`src/rtl/eu_issue_sched.sv`:
```
// rtl/eu_issue_sched.sv - in-order two-way issue scheduler feeding an EU register buffer
module eu_issue_sched #(
    parameter int DEPTH     = 4,
    parameter int FLUSH_CYC = 2
) (
    input  logic                       clk,
    input  logic                       reset_n,
    input  logic                       way0_valid_i,
    input  logic [1:0]                 way0_pID_i,
    output logic                       way0_ready_o,
    input  logic                       way1_valid_i,
    input  logic [1:0]                 way1_pID_i,
    output logic                       way1_ready_o,
    output logic                       eu_push_o,
    output logic                       eu_sel_o,
    input  logic                       eu_ready_i,
    output logic                       eu_pop_o,
    output logic                       eu_valid_o,
    input  logic                       jumpFlag_i,
    input  logic [1:0]                 jump_pID_i,
    output logic [$clog2(DEPTH):0]     occ_o,
    output logic                       full_o,
    output logic                       empty_o
);
    localparam int OW = $clog2(DEPTH) + 1;

    typedef enum logic {RUN, FLUSH} state_t;

    state_t          state, state_nx;
    logic [2:0]      fcnt, fcnt_nx;
    logic [1:0]      exp_pid;
    logic            rr;
    logic            sel_q;
    logic            valid_q;
    logic [OW-1:0]   occ;
    logic            open_c;
    logic            elig0, elig1;
    logic            grant0, grant1;
    logic            tie;

    assign full_o  = (occ == OW'(DEPTH));
    assign empty_o = (occ == '0);
    assign occ_o   = occ;

    // Issue and pop are only possible in RUN, out of reset, with no redirect pending.
    assign open_c = reset_n && !jumpFlag_i && (state == RUN);
    assign elig0  = open_c && way0_valid_i && (way0_pID_i == exp_pid) && !full_o;
    assign elig1  = open_c && way1_valid_i && (way1_pID_i == exp_pid) && !full_o;
    assign tie    = elig0 && elig1;
    assign grant0 = elig0 && (!elig1 || !rr);
    assign grant1 = elig1 && (!elig0 || rr);

    assign way0_ready_o = grant0;
    assign way1_ready_o = grant1;
    assign eu_push_o    = grant0 || grant1;
    assign eu_sel_o     = grant1 ? 1'b1 : (grant0 ? 1'b0 : sel_q);
    assign eu_pop_o     = open_c && eu_ready_i && !empty_o;
    assign eu_valid_o   = valid_q;

    always_comb begin
        state_nx = state;
        fcnt_nx  = fcnt;
        if (jumpFlag_i) begin
            state_nx = FLUSH;
            fcnt_nx  = 3'(FLUSH_CYC - 1);
        end else if (state == FLUSH) begin
            if (fcnt == 3'd0) begin
                state_nx = RUN;
            end else begin
                fcnt_nx = fcnt - 3'd1;
            end
        end
    end

    always_ff @(posedge clk) begin
        if (!reset_n) begin
            state   <= RUN;
            fcnt    <= 3'd0;
            exp_pid <= 2'd0;
            rr      <= 1'b0;
            occ     <= '0;
            valid_q <= 1'b0;
            sel_q   <= 1'b0;
        end else begin
            state <= state_nx;
            fcnt  <= fcnt_nx;
            if (jumpFlag_i) begin
                occ     <= '0;
                exp_pid <= jump_pID_i;
                valid_q <= 1'b0;
            end else begin
                occ     <= occ + OW'(eu_push_o) - OW'(eu_pop_o);
                valid_q <= eu_pop_o;
                if (eu_push_o) begin
                    exp_pid <= exp_pid + 2'd1;
                    sel_q   <= eu_sel_o;
                end
                if (tie) begin
                    rr <= !rr;
                end
            end
        end
    end
endmodule

```
`config.mk`:
```
export PLATFORM = ihp-sg13g2
export DESIGN_NAME = eu_issue_sched
export DESIGN_NICKNAME = d
export VERILOG_FILES = /design/src/rtl/eu_issue_sched.sv
export SDC_FILE = /design/constraint.sdc
export NUM_CORES = 1
export LEC_CHECK = 0
export ABC_AREA = 0
export BUFFER_PORTS_ARGS = -buffer_cell sg13g2_buf_1
export CORE_AREA = 24 24 87 90
export CTS_BUF_LIST = sg13g2_buf_4 sg13g2_buf_8
export CTS_CLUSTER_DIAMETER = 40
export CTS_CLUSTER_SIZE = 7
export DETAILED_ROUTE_END_ITERATION = 6
export DIE_AREA = 0 0 111 114
export SYNTH_ARGS = -nofsm -noshare
export SYNTH_HDL_FRONTEND = slang
export SYNTH_SLANG_ARGS = --single-unit
```
`constraint.sdc`:
```
create_clock -name clk -period 1.6 [get_ports clk]
set_input_delay 0.08 -clock clk [delete_from_list [all_inputs] [get_ports clk]]
set_output_delay 0.08 -clock clk [all_outputs]
set_load 0.02 [all_outputs]
```
==> results.json, run 1 <==
{
  "status": "finished clean",
  "syn-instance-count": 90,
  "tightest_slew_ps": 236,
  "critPathLaunchType": "flip-flop",
  "synthMuxAreaShare_pct": 1.33,
  "ys_types": 26,
  "p_leak_uw": 0.136,
  "slowest_stage": "dfrbpq_1",
  "min_path_type": "input pin to flip-flop",
  "grt_max_degree": 9,
  "critPathMaxStageDelay_ps": 250,
  "cts_resized": 0,
  "port_buffers": 22,
  "dpl.cell_count": 124,
  "clk_pin_slew_ps": 40,
  "final_cell_count_no_fill": 127,
  "drt-initial-drc-count": 26,
  "postCtsSetupRepairBufs": 0,
  "cts_tree": "done",
  "hold_violations": 0,
  "clk_latency_ps": 170,
  "area_growth_pct": 21.0,
  "rsz0062_at_grt": "false",
  "first_pass_iters": 4,
  "hold-worst-slack_ps": 83.4,
  "synthSimpleGateAreaFrac_pct": 36.0,
  "drv_fanout": 0,
  "period_needed_ps": 1330,
  "rrSetupSlack_ps": 340,
  "numCtsBuffers": 3,
  "final_nets": 141,
  "fin_util_pct": 43.5,
  "final.fill_count": 258,
  "overflow": 0,
  "wirelength_um": 2610,
  "worstPathArrival_ps": 1250,
  "row_count": 16,
  "dpl.hpwl_um": 2190,
  "routedWlPerCell_um": 20.6,
  "start_util_pct": 35.9,
  "ys_warn_count": 1,
  "synthXorXnorAreaFrac_pct": 6.37,
  "core_area_um2": 3800,
  "finalClockSkew_ps": 2.77,
  "seq_area_frac_synth_pct": 43.0,
  "cap_violations": 0,
  "via_per_inst": 5.00,
  "h-tree-depth": 1,
  "postCtsHoldBufs": 0,
  "cts-root-buf": "buf_4",
  "cts_buffer_depth": 2,
  "crit_top_cell": "buf_1",
  "antenna_cells": 0,
  "io_pins": 23,
  "drv_slew": 0,
  "die-area_um2": 12700,
  "avgSynthCellArea_um2": 15.2,
  "setup_viol": 0,
  "netlist_area_um2": 1370,
  "tap-cell-count": 0,
  "die_x_um": 111,
  "fp.dieH_um": 114,
  "gp_congestion": 0.520,
  "synth_compound_area_share_pct": 9.43,
  "required_ps": 1520,
  "drive_gt1_share_pct": 6.30,
  "ys_ff_latch": 12,
  "grt_usage_pct": 3.06,
  "drc": 0,
  "fmax_mhz": 751,
  "ant_nets": 0,
  "period_share_pct": 83.2,
  "power.density_nw_per_um2": 368,
  "maxSlewHeadroom_pct": 90.6,
  "grt_pass1_wl_um": 4220,
  "endpoint_kind": "output pin",
  "cts.sinks": 12,
  "crit_chain": "xnor2_1 -> nand3_1 -> a221oi_1 -> buf_1 -> buf_1",
  "path_max_fanout": 6,
  "worstSetupPathType": "flip-flop to output pin",
  "antenna_found_initial": 0,
  "synth_comb_area_leader": "simple AND/OR/NAND/NOR gates",
  "first_global_vias": 699,
  "final.setup.tns_ps": 0,
  "num_vias": 635,
  "peakVddDrop_mv": 2.83
}
cell usage in the layout, fill, tap and decap left out, types with 2 or more instances in the layout:
cell type | synthesis | final
nand3b_1 | 2 | 2
a21oi_1 | 3 | 3
nand2_1 | 3 | 3
nand2b_1 | 5 | 5
dfrbpq_1 | 12 | 12
nor2b_1 | 3 | 3
nor3_1 | 5 | 5
or2_1 | 3 | 3
a221oi_1 | 2 | 2
nor2_1 | 14 | 14
buf_4 | 0 | 3
xnor2_1 | 6 | 6
tiehi | 1 | 12
buf_1 | 0 | 25
nor4_2 | 2 | 2
nand4_1 | 2 | 2
nor4_1 | 3 | 3
nand3_1 | 3 | 3
o21ai_1 | 5 | 5
and3_1 | 3 | 3
inv_1 | 5 | 5
cell type report:
class / count / area [um2] / area share, %
timing repair buffer: 25 / 181 / 11.0
clock buffer: 3 / 43.5 / 2.63
tie: 12 / 87.1 / 5.27
sequential: 12 / 588 / 35.6
inverter: 5 / 27.2 / 1.65
multi-input combinational: 70 / 726 / 43.9
cell families (layout without fill, tap and decap cells):
family,after synthesis,in the layout
and+or+nand+nor,51,51
AOI/OAI and AO/OA,12,12
DFF,12,12
buffers and inverters,7,33
xor gates and xnor gates,6,6
other,1,12
muxes,1,1
metal layers:
| metal | GRT usage (%) | up-vias | wire, um |
|---|---|---|---|
| Metal1 | - | 381 | - |
| Metal2 | 8.37 | 252 | 1570 |
| Metal3 | 4.40 | 2 | 1040 |
| Metal4 | 0 | 0 | 4 |
| Metal5 | 0 | - | 0 |
sequential cells by signal, indices dropped and copies added, names as in the netlist:
| name | count |
|---|---|
| fcnt | 3 |
| occ_o | 3 |
| exp_pid | 2 |
| eu_valid_o | 1 |
| rr | 1 |
| sel_q | 1 |
| state | 1 |
final timing paths:
kind,from,to,cells past startpoint
setup / recovery,exp_pid[0],eu_push_o,5
hold / removal,jump_pID_i[0],exp_pid[0],3
setup reg to reg,exp_pid[0],exp_pid[1],6
hold reg to reg,fcnt[2],fcnt[2],2
Yosys cell counts:
library cell | count | area share, %
nand2_1 | 3 | 1.6
dfrbpq_1 | 12 | 43
a221oi_1 | 2 | 2.1
nand2b_2 | 1 | 1.1
mux2_1 | 1 | 1.3
nor2b_1 | 3 | 2.0
inv_1 | 5 | 2.0
buf_2 | 2 | 1.3
nand4_1 | 2 | 1.6
o21ai_1 | 5 | 3.3
nand2b_1 | 5 | 3.3
nand3b_1 | 2 | 1.9
a21o_1 | 1 | 0.93
a21oi_2 | 1 | 1.1
nor4_1 | 3 | 2.4
nor3_1 | 5 | 3.3
and2_1 | 1 | 0.66
nand2_2 | 1 | 0.80
nor2_1 | 14 | 7.4
a21oi_1 | 3 | 2.0
nor4_2 | 2 | 3.2
or2_1 | 3 | 2.0
nand3_1 | 3 | 2.0
xnor2_1 | 6 | 6.4
and3_1 | 3 | 2.8
tiehi | 1 | 0.53
per-stage QoR:
step | setup slack (ps) | power, uW | area (um2)
detailed placement | 349 | 482 | 1610
finish | 268 | 608 | 1650
global placement | 407 | 481 | 1610
floorplan | 345 | 463 | 1450
global route | 170 | 634 | 1650
CTS | 252 | 613 | 1650
worst max-delay path, delay by kind of cell (launching register included):
family	cells	cell delay [ps]
AND/OR/NAND/NOR	1	190
XOR/XNOR	1	120
buffers and inverters	2	350
AO/OA/AOI/OAI	1	170
flip-flops	1	250
where the power goes:
group / internal (uW) / switching [uW]
sequential: 414 / 6.24
clock: 69.0 / 62.4
combinational: 23.3 / 33.3
total: 506 / 102
Note: power is estimated with default switching activity, not from simulation.
==> run 2, diff against run 1 <==
- clock period: 1.6 -> 1.2 ns (I/O delays scaled with it)
==> run 2 against run 1 <==
- via count increased by 8.8%
- worst setup slack lost 180 ps
- largest cell class unchanged
- hold slack lost 17 ps
- sequential cell count stayed put
==> results.json, run 2 (same netlist as run 1, synthesis figures left out) <==
{
  "status": "finished clean",
  "grtUsagemetal4_pct": 0,
  "drv_slew": 0,
  "numCtsBuffers": 3,
  "fmax_mhz": 902,
  "port_buffers": 22,
  "route.metal3.wl_um": 1310,
  "start_util_pct": 35.9,
  "area_growth_pct": 27.0,
  "peakVddDrop_mv": 3.21,
  "via_per_inst": 5.16,
  "period_share_pct": 92.4,
  "required_ps": 1140,
  "setup_viol": 0,
  "min_path_type": "input pin to flip-flop",
  "p_leak_uw": 0.131,
  "regArea_um2": 591,
  "placed_area_um2": 1660,
  "drt-initial-drc-count": 39,
  "fp.dieH_um": 114,
  "first_global_vias": 752,
  "final_cell_mix": "buf_1 (27), nor2_1 (14), tiehi (12)",
  "antenna_cells": 0,
  "final.fill_count": 256,
  "final_nets": 148,
  "overflow": 0,
  "layout_commonest_cell": "buf_1",
  "tap-cell-count": 0,
  "row_count": 16,
  "busiest_layer": "Metal2",
  "grt_usage_pct": 3.11,
  "rsz0062_at_grt": "false",
  "cts.sinks": 12,
  "die-area_um2": 12700,
  "finalClockSkew_ps": 3.67,
  "h-tree-depth": 1,
  "wirelength_um": 2690,
  "path_max_fanout": 4,
  "first_pass_iters": 4,
  "antenna_found_initial": 0,
  "critPathLaunchType": "flip-flop",
  "fin_area_um2": 1730,
  "drt-metal2-wl_um": 1320,
  "num_vias": 691,
  "final.setup.tns_ps": 0,
  "worstSetupPathType": "flip-flop to output pin",
  "timing.critical_path.buf_inv": 2,
  "power.density_nw_per_um2": 476,
  "crit_chain": "xnor2_1 -> nand3_1 -> buf_1 -> nor4_2 -> nor2_1 -> buf_2",
  "clk_pin_slew_ps": 50,
  "period_needed_ps": 1110,
  "endpoint_kind": "output pin",
  "grt_max_degree": 9,
  "slowest_stage": "dfrbpq_2",
  "clk_latency_ps": 170,
  "grt_pass1_wl_um": 4410,
  "ant_nets": 0,
  "dpl.hpwl_um": 2200,
  "tightest_slew_ps": 187,
  "cts_buffer_depth": 2,
  "cts-root-buf": "buf_4",
  "drive_gt1_share_pct": 12.7,
  "cts_tree": "done",
  "drc": 0,
  "multi_input_area_um2": 744,
  "path_delay_family": "simple AND/OR/NAND/NOR gates",
  "gp_congestion": 0.537,
  "io_pins": 23,
  "grt_use_metal2_pct": 7.25,
  "critPathMaxStageDelay_ps": 210,
  "maxSlewHeadroom_pct": 92.6,
  "wl_metal4_um": 64,
  "cap_violations": 0,
  "grt_util_metal3_pct": 5.43,
  "core_area_um2": 3800,
  "die_x_um": 111,
  "drv_fanout": 0,
  "worstPathArrival_ps": 1050,
  "hold_violations": 0,
  "routedWlPerCell_um": 20.1
}
[run 2: worst register-to-register path: cells and delay by family (launching register included)]
family,cells,stage delay (ps)
muxes,1,170
AOI/OAI and AO/OA,1,180
xor gates and xnor gates,1,90
DFF,1,210
buffers and inverters,1,140
and+or+nand+nor,2,140
[run 2: final cells by class]
class	count	share of cell area (%)
Clock buffer	3	2.51
Multi-Input combinational cell	70	42.9
Inverter	5	1.57
Sequential cell	12	34.1
Timing Repair Buffer	32	13.9
Tie cell	12	5.02
[run 2: where the power goes]
part / switching [uW] / total [uW] / internal [uW]
Combinational: 49.8 / 88.0 / 38.2
Sequential: 6.42 / 560 / 553
Clock: 86.0 / 178 / 92.1
[run 2: stage by stage]
stage / util, % / hold WS (ps) / power (uW) / setup WS (ps) / instances
finish: 45.6 / 66.0 / 826 / 91.2 / 134
global route: 45.6 / 62.3 / 863 / 3.99 / 134
CTS: 44.8 / 59.4 / 827 / 5.40 / 132
detailed placement: 43.6 / 244 / 647 / 86.9 / 129
global placement: 43.6 / 245 / 646 / 127 / 129
floorplan: - / 145 / 618 / 47.2 / 101
[run 2: path summary, 6_finish.rpt]
| kind | startpoint | endpoint | slack [ps] | cells past startpoint |
|---|---|---|---|---|
| worst max-delay path | exp_pid[1] | eu_sel_o | 90 | 6 |
| worst min-delay path | jump_pID_i[0] | exp_pid[0] | 70 | 3 |
| worst max register to register | exp_pid[1] | exp_pid[0] | 150 | 6 |
| worst min register to register | fcnt[2] | fcnt[2] | 310 | 2 |
[run 2: layer usage]
| layer | share of wire (%) | vias to the layer above |
|---|---|---|
| Metal5 | 0 | - |
| Metal2 | 49 | 289 |
| Metal1 | - | 396 |
| Metal3 | 49 | 6 |
| Metal4 | 2.4 | 0 |
[run 2: what timing repair did]
| action | CTS | global route |
|---|---|---|
| endpoints found under the setup margin | 1 | 6 |
| pin swaps | 0 | 4 |
| setup buffers | 0 | 2 |
| hold buffers | 0 | 0 |
| gates resized for setup | 1 | 7 |
==> run 3, diff against run 2 <==
- ABC_AREA: 0 -> 1
- PLACE_DENSITY: unset -> 0.63
==> run 3 against run 2 <==
- register-to-register slack about the same
- global-route usage is 0.090 points lower
- fmax is 1.0% lower
- sequential power hardly changed
- clock power is essentially flat
- cell count increased by 9.0%
- clock skew is 1.9 ps lower
- die area stayed put
- critical endpoint is now way1_ready_o
==> results.json, run 3 <==
{
  "status": "finished clean",
  "antenna_cells": 0,
  "die-area_um2": 12700,
  "row_count": 16,
  "setup_viol": 0,
  "area_growth_pct": 31.9,
  "cap_violations": 0,
  "overflow": 0,
  "start_util_pct": 34.8,
  "final.fill_count": 253,
  "numCtsBuffers": 3,
  "cts_buffer_depth": 2,
  "wirelength_um": 2530,
  "required_ps": 1140,
  "syn-instance-count": 99,
  "post-synth-top-area-cell": "dfrbpq_1",
  "regArea_um2": 597,
  "drt-initial-drc-count": 27,
  "drv_slew": 0,
  "port_buffers": 22,
  "p_leak_uw": 0.132,
  "hold_violations": 0,
  "multi_input_area_um2": 673,
  "reg2reg_from": "state",
  "drv_fanout": 0,
  "postCtsHoldBufs": 0,
  "h-tree-depth": 1,
  "io_pins": 23,
  "clk_pin_slew_ps": 50,
  "worstPathArrival_ps": 1060,
  "reg2reg_depth": 10,
  "routedWlPerCell_um": 17.4,
  "fmax_mhz": 893,
  "gp_congestion": 0.527,
  "period_needed_ps": 1120,
  "critPathLaunchType": "flip-flop",
  "drive_gt1_share_pct": 19.9,
  "min_path_type": "input pin to flip-flop",
  "grt_max_degree": 9,
  "path_max_fanout": 3,
  "ys_ff_latch": 12,
  "ys_warn_count": 1,
  "final_nets": 160,
  "via_per_inst": 4.81,
  "synth_area_leaders": "dfrbpq_1 (44%), nand2_1 (9.3%), o21ai_1 (7.5%)",
  "grt_usage_pct": 3.02,
  "netlist_area_um2": 1320,
  "synth.most_common_cell": "nand2_1",
  "clk_latency_ps": 170,
  "dpl.hpwl_um": 2120,
  "num_vias": 702,
  "crit_end": "way1_ready_o",
  "worstSetupPathType": "flip-flop to output pin",
  "final_cell_mix": "buf_1 (31), inv_1 (13), tiehi (12)",
  "tightest_slew_ps": 158,
  "endpoint_kind": "output pin",
  "netlist.area_leader.share_pct": 44.4,
  "finalClockSkew_ps": 1.78,
  "hold-worst-slack_ps": 82.8,
  "seq_area_frac_synth_pct": 44.4,
  "rsz0062_at_grt": "true",
  "peakVddDrop_mv": 3.08,
  "grt_pass1_wl_um": 4150,
  "ant_nets": 0,
  "critical_path.startpoint": "state",
  "core_area_um2": 3800,
  "rrSetupSlack_ps": 160,
  "synthFlopType": "dfrbpq_1",
  "rr_endpoint": "occ_o[2]",
  "tap-cell-count": 0,
  "maxSlewHeadroom_pct": 93.7,
  "fin_ws_ps": 79.8,
  "cts.sinks": 12,
  "synthTopCellsByCount": "nand2_1 (17), inv_1 (15), dfrbpq_1 (12), o21ai_1 (11)",
  "first_global_vias": 725,
  "period_share_pct": 93.3,
  "avgSynthCellArea_um2": 13.4,
  "layout_commonest_cell": "buf_1",
  "ys_types": 18,
  "power.density_nw_per_um2": 470,
  "drc": 0,
  "die_x_um": 111,
  "first_pass_iters": 3,
  "cts_tree": "done",
  "antenna_found_initial": 0,
  "fp.dieH_um": 114,
  "dp_slack_ps": 92.0,
  "cts-root-buf": "buf_4"
}
## run 3: cell count changes after synthesis, sizes merged, moves of 4 or more
cell,previous run,this run
o21ai,5,11
nand2b,6,1
inv,5,16
nor2b,3,8
nand2,4,20
nor2,14,10
nor4,5,0
## run 3: per-layer routing
layer / wire length [um] / part of all wire, % / track usage (%) / vias to the layer above
Metal5: 0 / 0 / 0 / -
Metal4: 18 / 0.71 / 0 / 0
Metal3: 1180 / 47 / 5.17 / 4
Metal2: 1330 / 53 / 7.17 / 292
Metal1: - / - / - / 406
## run 3: kinds of logic (layout without fill, tap and decap cells)
family / Yosys count / after routing / share of synthesized area [%]
other cells: 1 / 12 / 0.548
simple gates: 47 / 47 / 29.7
xor+xnor: 5 / 5 / 5.48
flops: 12 / 12 / 44.4
buf+inv: 16 / 52 / 7.53
compound gates: 18 / 18 / 12.3
## run 3: what timing repair did
| action | 4_1_cts | 5_1_grt |
|---|---|---|
| setup endpoints to repair | 2 | 5 |
| endpoints found under the hold margin | 0 | 0 |
| resized for setup | 7 | 13 |
| pin swaps | 0 | 5 |
| setup buffers | 0 | 9 |
## run 3: worst max-delay path, stage by stage (launching register included)
cell      delay (ps)
dfrbpq_2         200
inv_1             70
nand2_2           70
nor2_2            80
nand3_1          120
inv_1             60
nand2_2           60
o21ai_1           70
nor2_1            70
buf_2            100
## run 3: where the power goes
group	switching (uW)	internal, uW
sequential	5.25	555
combinational	48.2	36.4
clock	85.3	92.1
total	139	683
## run 3: final cells by class
cell class,count,area share (%)
clock buffer,3,2.49
inverter,16,5.92
multi-input combinational,70,38.5
sequential,12,34.2
tie,12,4.98
timing repair buffer,33,13.9
## run 3: through the flow
stage / power (uW) / util, % / setup TNS (ps) / instance area (um2) / instances
3_3_place_gp: 636 / 41.5 / 0 / 1580 / 134
2_1_floorplan: 612 / - / 0 / 1400 / 110
4_1_cts: 820 / 43.2 / 0 / 1640 / 137
6_report: 822 / 45.9 / 0 / 1750 / 146
5_1_grt: 858 / 45.9 / -28.0 / 1750 / 146
3_5_place_dp: 637 / 41.5 / 0 / 1580 / 134
## run 3: worst min path at each step
stage | from | end | slack [ps] | depth (start not counted)
finish | eu_ready_i | eu_valid_o | 80 | 3
global route | eu_ready_i | eu_valid_o | 90 | 3
CTS | eu_ready_i | eu_valid_o | 80 | 3
detailed placement | eu_ready_i | eu_valid_o | 260 | 3
global placement | eu_ready_i | eu_valid_o | 270 | 3
floorplan | reset_n | exp_pid[1] | 140 | 2
